`config.mk`:
```
export PLATFORM = asap7
export DESIGN_NAME = exers
export DESIGN_NICKNAME = d
export VERILOG_FILES = /design/src/rtl/exers.sv
export SDC_FILE = /design/constraint.sdc
export NUM_CORES = 2
export LEC_CHECK = 0
export ABC_AREA = 1
export BUFFER_PORTS_ARGS = -buffer_cell BUFx2_ASAP7_75t_R
export CAP_MARGIN = 10
export CORE_ASPECT_RATIO = 0.6
export CORE_MARGIN = 2
export CORE_UTILIZATION = 40
export CORNER = TC
export DETAILED_ROUTE_END_ITERATION = 8
export REMOVE_ABC_BUFFERS = 1
export SLEW_MARGIN = 20
export SYNTH_ARGS = -nofsm -noshare
export SYNTH_HDL_FRONTEND = slang
export SYNTH_SLANG_ARGS = --single-unit
```
`constraint.sdc`:
```
# times in ps, capacitances in fF
create_clock -name clk -period 440 [get_ports clk]
set_clock_uncertainty 20 [all_clocks]
set_input_delay 66 -clock clk [delete_from_list [all_inputs] [get_ports clk]]
set_output_delay 66 -clock clk [all_outputs]
set_load 5 [all_outputs]
```
`src/rtl/exers.sv`:
```
// exers: integer execution reservation station with writeback wakeup and lowest-index select.
// Define EXERS_PERF_EN to add the full-stall and issue performance counters.
module exers #(
    parameter int DEPTH = 8,
    parameter int IDX_W = 3
) (
    input  logic        clk,
    input  logic        rst,
    input  logic        rename_exers_write,
    input  logic [4:0]  rename_op,
    input  logic [7:0]  rename_robid,
    input  logic [5:0]  rename_rd,
    input  logic        rename_op1ready,
    input  logic [31:0] rename_op1,
    input  logic        rename_op2ready,
    input  logic [31:0] rename_op2,
    input  logic [31:0] rename_imm,
    output logic        exers_stall,
    input  logic        wb_valid,
    input  logic [7:0]  wb_robid,
    input  logic [31:0] wb_result,
    output logic        exers_issue_valid,
    output logic [4:0]  exers_issue_op,
    output logic [7:0]  exers_issue_robid,
    output logic [5:0]  exers_issue_rd,
    output logic [31:0] exers_issue_op1,
    output logic [31:0] exers_issue_op2,
    output logic [31:0] exers_issue_imm,
    input  logic        alu_stall,
    input  logic        rob_flush
`ifdef EXERS_PERF_EN
    ,
    output logic [31:0] exers_perf_full,
    output logic [31:0] exers_perf_issued
`endif
);
    logic [DEPTH-1:0] valid_q, valid_d, rdy1_q, rdy1_d, rdy2_q, rdy2_d, elig;
    logic [4:0]       op_q    [DEPTH];
    logic [4:0]       op_d    [DEPTH];
    logic [7:0]       robid_q [DEPTH];
    logic [7:0]       robid_d [DEPTH];
    logic [5:0]       rd_q    [DEPTH];
    logic [5:0]       rd_d    [DEPTH];
    logic [31:0]      val1_q  [DEPTH];
    logic [31:0]      val1_d  [DEPTH];
    logic [31:0]      val2_q  [DEPTH];
    logic [31:0]      val2_d  [DEPTH];
    logic [31:0]      imm_q   [DEPTH];
    logic [31:0]      imm_d   [DEPTH];
    logic [IDX_W-1:0] sel, free_idx;
    logic             wr_acc, fire, byp1, byp2;

    assign elig              = valid_q & rdy1_q & rdy2_q;
    assign exers_stall       = &valid_q;
    assign exers_issue_valid = (|elig) & ~rob_flush;
    assign fire              = exers_issue_valid & ~alu_stall;
    assign wr_acc            = rename_exers_write & ~exers_stall & ~rob_flush;
    assign byp1              = wb_valid & ~rename_op1ready & (wb_robid == rename_op1[7:0]);
    assign byp2              = wb_valid & ~rename_op2ready & (wb_robid == rename_op2[7:0]);

    assign exers_issue_op    = exers_issue_valid ? op_q[sel]    : '0;
    assign exers_issue_robid = exers_issue_valid ? robid_q[sel] : '0;
    assign exers_issue_rd    = exers_issue_valid ? rd_q[sel]    : '0;
    assign exers_issue_op1   = exers_issue_valid ? val1_q[sel]  : '0;
    assign exers_issue_op2   = exers_issue_valid ? val2_q[sel]  : '0;
    assign exers_issue_imm   = exers_issue_valid ? imm_q[sel]   : '0;

    // Descending scan so the lowest index wins for both select and allocate.
    always_comb begin
        sel      = '0;
        free_idx = '0;
        for (int i = DEPTH - 1; i >= 0; i--) begin
            if (elig[i]) sel = IDX_W'(i);
            if (!valid_q[i]) free_idx = IDX_W'(i);
        end
    end

    always_comb begin
        valid_d = valid_q;
        rdy1_d  = rdy1_q;
        rdy2_d  = rdy2_q;
        op_d    = op_q;
        robid_d = robid_q;
        rd_d    = rd_q;
        val1_d  = val1_q;
        val2_d  = val2_q;
        imm_d   = imm_q;
        for (int i = 0; i < DEPTH; i++) begin
            if (wb_valid && valid_q[i] && !rdy1_q[i] && wb_robid == val1_q[i][7:0]) begin
                rdy1_d[i] = 1'b1;
                val1_d[i] = wb_result;
            end
            if (wb_valid && valid_q[i] && !rdy2_q[i] && wb_robid == val2_q[i][7:0]) begin
                rdy2_d[i] = 1'b1;
                val2_d[i] = wb_result;
            end
        end
        if (fire) valid_d[sel] = 1'b0;
        if (wr_acc) begin
            valid_d[free_idx] = 1'b1;
            op_d[free_idx]    = rename_op;
            robid_d[free_idx] = rename_robid;
            rd_d[free_idx]    = rename_rd;
            imm_d[free_idx]   = rename_imm;
            rdy1_d[free_idx]  = rename_op1ready | byp1;
            val1_d[free_idx]  = byp1 ? wb_result : rename_op1;
            rdy2_d[free_idx]  = rename_op2ready | byp2;
            val2_d[free_idx]  = byp2 ? wb_result : rename_op2;
        end
        if (rob_flush) valid_d = '0;
    end

    always_ff @(posedge clk or negedge rst) begin
        if (!rst) valid_q <= '0;
        else      valid_q <= valid_d;
    end

    // Payload is qualified by valid_q, so it needs no reset.
    always_ff @(posedge clk) begin
        rdy1_q  <= rdy1_d;
        rdy2_q  <= rdy2_d;
        op_q    <= op_d;
        robid_q <= robid_d;
        rd_q    <= rd_d;
        val1_q  <= val1_d;
        val2_q  <= val2_d;
        imm_q   <= imm_d;
    end

`ifdef EXERS_PERF_EN
    logic [31:0] perf_full_q, perf_full_d, perf_issued_q, perf_issued_d;
    always_comb begin
        perf_full_d   = perf_full_q + 32'(exers_stall & rename_exers_write);
        perf_issued_d = perf_issued_q + 32'(fire);
    end
    always_ff @(posedge clk or negedge rst) begin
        if (!rst) begin
            perf_full_q   <= '0;
            perf_issued_q <= '0;
        end else begin
            perf_full_q   <= perf_full_d;
            perf_issued_q <= perf_issued_d;
        end
    end
    assign exers_perf_full   = perf_full_q;
    assign exers_perf_issued = perf_issued_q;
`endif
endmodule
```
=== Yosys cells after proc, flatten, opt, wreduce, memory -nomap -nowiden ===
Cells that the tools add are included.
Widths: inputs -> output; s select.

* Register bits: 944
* Bits of input ports: 163
* Logic and storage cells: 260

* $lt $le $gt $ge: 7
* Eq/ne operators: 18
* Mux-type cells: 101
* Bitwise gates (word level): 22
* Reduce and logical (&&, ||, !) cells: 61

{| class="wikitable"
|+ Operator list
! operator !! count
|-
| $mux 32 || 28
|-
| $bwmux 256 || 3
|-
| $mux 256 || 2
|-
| $bmux 32 s3 || 3
|-
| $eq 8x8->1 || 18
|-
| $demux 32 s3 || 1
|-
| $mux 8 || 9
|-
| $bwmux 64 || 1
|-
| $bwmux 48 || 1
|-
| $mux 3 || 16
|-
| $logic_and 1x1->1 || 43
|-
| $bwmux 40 || 1
|-
| $and 8x8->8 || 3
|-
| $bmux 8 s3 || 1
|-
| $demux 8 s3 || 1
|-
| $mux 6 || 4
|-
| $mux 5 || 4
|-
| $bmux 6 s3 || 1
|-
| $demux 6 s3 || 1
|-
| $mux 1 || 18
|-
| $bwmux 8 || 2
|-
| $logic_not 1->1 || 16
|-
| $bmux 5 s3 || 1
|-
| $demux 5 s3 || 1
|-
| other kinds (13) || 30
|}

=== Logic depth before layout (Yosys ltp) ===
* Depth in word-level cells: 20
* Depth in mapped cells: 13
* Depth with buffers taken out: 10

=== Worst setup path before layout ===
Ideal clock, no wire load.

* Kind: reg2out
* Start: register valid_q[3]
* End: output port exers_issue_imm[11]
* Arrival time: 338.9 ps
* Data required time: 354.0 ps
* Setup slack: 15.1 ps
* Stages on the path, launching flop included: 11
* Path buffers: 2
* Cell sequence: DFFASRHQNx1 -> INVx2 -> AND3x2 -> NOR2x1 -> INVx1 -> NOR2x1 -> AOI21x1 -> INVx4 -> BUFx6f -> BUFx4f -> AOI21x1

{| class="wikitable"
|+ RTL lines
! element !! RTL line !! source
|-
| from (decl) || 37 || <nowiki>logic [DEPTH-1:0] valid_q, valid_d, rdy1_q, rdy1_d, rdy2_q, rdy2_d, elig;</nowiki>
|-
| from (signal assigned) || 115 || <nowiki>else valid_q <= valid_d;</nowiki>
|-
| $and 8x8->8 (2 in a row) || 53 || <nowiki>assign elig = valid_q & rdy1_q & rdy2_q;</nowiki>
|-
| $reduce_or 8->1 || 55 || <nowiki>assign exers_issue_valid = (|elig) & ~rob_flush;</nowiki>
|-
| $and 1x1->1 || 55 ||
|-
| net exers_issue_valid || 22 || <nowiki>output logic exers_issue_valid,</nowiki>
|-
| $mux 32 || 66 || <nowiki>assign exers_issue_imm = exers_issue_valid ? imm_q[sel] : '0;</nowiki>
|-
| to (decl) || 28 || <nowiki>output logic [31:0] exers_issue_imm,</nowiki>
|}

The timed path passes the listed nets, and every way through them passes these cells. The select of a mux whose other input is x is not followed.

=== Worst setup path after layout ===
* Start: register valid_q[2]
* End: output port exers_issue_op2[26]

* Longest elaborated chain between the ends: 10

{| class="wikitable"
|+ Ends and longest elaborated chain
! element !! RTL line !! source
|-
| $and 8x8->8 (*) (2 in a row) || 53 ||
|-
| $mux 3 (3 in a row) || 73 || <nowiki>if (elig[i]) sel = IDX_W'(i);</nowiki>
|-
| $not 3->4 (implied by the code) || 65 || <nowiki>assign exers_issue_op2 = exers_issue_valid ? val2_q[sel] : '0;</nowiki>
|-
| $bmux 32 s3 || 65 ||
|-
| $mux 32 (implied by the code) (2 in a row) || 65 ||
|-
| $mux 32 (*) || 65 ||
|-
| to (decl) || 27 || <nowiki>output logic [31:0] exers_issue_op2,</nowiki>
|}

Mark *: on every way between the ends. The rest lies on a longest branch, timed or not. The select of a mux whose other input is x is not followed.

==> impl_metrics.yaml <==
setup_path:
  crit_path_start_kind: "register"
  cp.arrival_ps: 471
  criticalPathCategory: "register to output port"
  r2r-start: "valid_q[6]"
  required_ps: 354
  crit_path_start: "valid_q[2]"
  end_kind: "output port"
  cp_max_fo: 18
logic_synthesis:
  ys_seq_area_frac: 0.291
  ys_warn_count: 1
  synth_compound_area_frac: 0.228
  ys_seq_elements: 944
  synth_comb_area_leader: "simple AND/OR/NAND/NOR gates"
  synth_xor_area_frac: 0.0227
  synthCells: 7644
  synth-adder-area-share: 0
  yosys.area.top_type: "DFFHQNx1"
  synth_top_area_frac: 0.288
  yosysUniqueCellTypes: 44
  yosys.area_share.simple: 0.356
  synth_area_leaders: "DFFHQNx1 29%, NAND3x1 16%, OAI21x1 14%, NOR2x1 7.2%, NAND2x1 7.0%"
  syn_avg_cell_area_sq_um: 0.124
  syn_area_sq_um: 949
clock_network:
  clk_latency_ps: 101
  cts_root_buf: "BUFx16f"
  htreeDepth: 2
  clkSinkCount: 944
  path_clk_slew_ps: 20
  clock_path_buffers: 3
  cts-buffers-inserted: 50
  cts_tree: "built"
power_and_ir_drop:
  p_int_mw: 4.60
  switching_share: 0.274
  seqPwrFrac: 0.459
  peakVddDrop_uv: 4150
  pwr-share-comb: 0.180
  p_sw_mw: 1.74
  leakagePower_nw: 1090
  power.share.clock: 0.361
  power_density_mw_per_mm2: 5940
place:
  placedCellCount: 8143
  port_buffers: 279
  dp_hpwl_um: 20100
  dp_slack_ps: -12.0
  gp_congestion: 0.601
sta:
  fin_crit_ps: 557
  worst_pin_slew_ps: 188
  drv_slew: 0
  hold_viol: 0
  setup_slack_ps: -117
  slew-limit-headroom: 0.413
  fmax_ghz: 1.80
  rsz0062_at_grt: "yes"
  period_share: 1.26
  setup_violations: 131
floorplanning:
  dieWidth_um: 66.9
  core_area_sq_mm: 0.00236
  die_area_sq_mm: 0.00279
  die_y_um: 41.7
  rows: 139
  start_util: 0.403
  io_pins: 280
grt:
  grt_pass1_vias: 61297
  grt_pass1_wl_um: 41200
  gr-usage-all-layers: 0.122
  grt_max_degree: 72
  overflow: 0
min_path:
  hp-class: "input port to register"
  min_from: "rename_imm[20]"
drt:
  ant_nets: 0
  vias_per_cell: 8.46
  vias: 73023
  wl_per_cell_um: 3.52
  remaining_drc_errors: 0
  first_pass_iters: 6
  drtIter0Drc: 1203
  drt_wl_total_um: 30400
status:
  status: "finished, violations left"
  violations: "setup timing"
final_layout:
  area_growth_pct: 12.4
  drive_gt1_frac: 0.188
  diodes: 0
  nets: 8338
  fin_cells: 8631
flow_run:
  drv_cap: 0
cell usage after synthesis (all sizes together):
| cell | count |
|---|---|
| AND2 | 14 |
| OR4 | 2 |
| OA211 | 2 |
| AOI22 | 8 |
| AND5 | 8 |
| AO31 | 1 |
| OR2 | 35 |
| OR3 | 35 |
| NAND3 | 970 |
| OR5 | 2 |
| AO21 | 419 |
| XNOR2 | 18 |
| AND4 | 21 |
| AOI211 | 1 |
| NOR3 | 36 |
| DFFASRHQN | 8 |
| NAND2 | 773 |
| OAI21 | 1100 |
| AOI21 | 385 |
| INV | 958 |
| AND3 | 267 |
| NOR2 | 817 |
| TIEHI | 1 |
| XOR2 | 116 |
| OA21 | 44 |
| DFFHQN | 936 |
| BUF | 667 |
cell type report:
cell class	instances	area, sq um
tie cells	8	0.350
fillers	11402	1290
clock inverters	13	1.56
flip-flops and latches	944	276
well taps	419	12.2
inverters	958	42.6
repair buffers	1136	131
multi-input cells	5074	577
clock buffers	76	25.7
repair inverters	3	0.233
critical path, stage by stage (launching register included):
cell and delay [ps]:
DFFASRHQNx1 66, INVx2 13, AND3x2 38, INVx1 16, AOI21x1 22, NOR2x2 26
BUFx12f 28, BUFx12f 36, OAI21x1 22, NOR2x1 15, NOR2x1 14, AOI21x1 12
BUFx3 28
metrics by stage:
stage | utilization | hold slack, ps | total power, mW | TNS (ps) | area (sq um)
floorplan | - | 24.8 | 3.86 | -1275120 | 894
global placement | 0.418 | 43.8 | 4.02 | -372 | 985
detailed placement | 0.418 | 44.3 | 4.03 | -460 | 985
CTS | 0.441 | 0.0206 | 6.30 | -13443 | 1040
global route | 0.452 | 8.86 | 6.45 | -14548 | 1070
finish | 0.452 | 12.3 | 6.33 | -12089 | 1070
metal layers:
metal | vias to the layer above | wire length (um) | track usage
M3 | 5688 | 13200 | 0.222
M5 | 16 | 892 | 0.0237
M1 | 25739 | - | -
M4 | 517 | 4300 | 0.0414
M2 | 41055 | 12000 | 0.309
M7 | - | 4 | 0
M6 | 8 | 8 | 0.000237
cell usage in the layout (no fill, tap or decap), types with 8 or more instances in the layout:
cell         count
BUFx6f         206
NAND3x2         11
BUFx12f         90
BUFx2          457
OR3x1           35
INVx3            9
BUFx4f          30
AND4x1          21
AOI21x1        385
AND3x1         263
NAND2x2         11
AO21x1         417
NAND2x1        762
NOR3x1          36
INVx2           20
BUFx24          61
XOR2x2         115
NAND3x1        959
DFFHQNx1       936
INVx1          930
NOR2x2          33
OAI21x1       1100
OR2x2           35
BUFx3          322
XNOR2x2         18
NOR2x1         784
AOI22x1          8
AND2x2          11
TIEHIx1          8
BUFx10          21
OA21x2          44
BUFx16f         20
DFFASRHQNx1      8
flip-flops by register name (all words and copies together) (netlist names):
name,count
op_q,40
val1_q,256
val2_q,256
valid_q,8
rd_q,48
robid_q,64
rdy1_q,8
imm_q,256
rdy2_q,8
power by group through the flow:
stage          clock, mW  sequential (mW)  combinational [mW]
5_1_grt             2.36             2.91                1.18
6_report            2.29             2.91                1.14
4_1_cts             2.29             2.91                1.10
2_1_floorplan          0             2.98               0.877
3_3_place_gp           0             2.99                1.03
3_5_place_dp           0             3.00                1.03
kinds of logic after synthesis:
family,count (synthesis)
simple gates,2980
compound gates,1960
buf+inv,1625
flops,944
xor+xnor,134
other cells,1
repair_timing:
item | in CTS | in global routing
endpoints found under the setup margin | 135 | 245
hold buffers | 282 | 0
setup buffers | 9 | 55
resized for setup | 156 | 260
pin swaps | 34 | 156
endpoints found under the hold margin | 783 | 0
gates cloned | 7 | 50
final timing paths:
check / slack, ps / cells after the start / end
setup / recovery: -117 / 12 / exers_issue_op2[26]
hold / removal: 12 / 4 / imm_q[20]
setup reg to reg: -7 / 12 / val2_q[113]
min in group asynchronous: 25 / 6 / valid_q[2]
hold reg to reg: 45 / 2 / val2_q[150]
max in group asynchronous: 350 / 6 / valid_q[6]
Note: power is estimated with default switching activity, not from simulation.
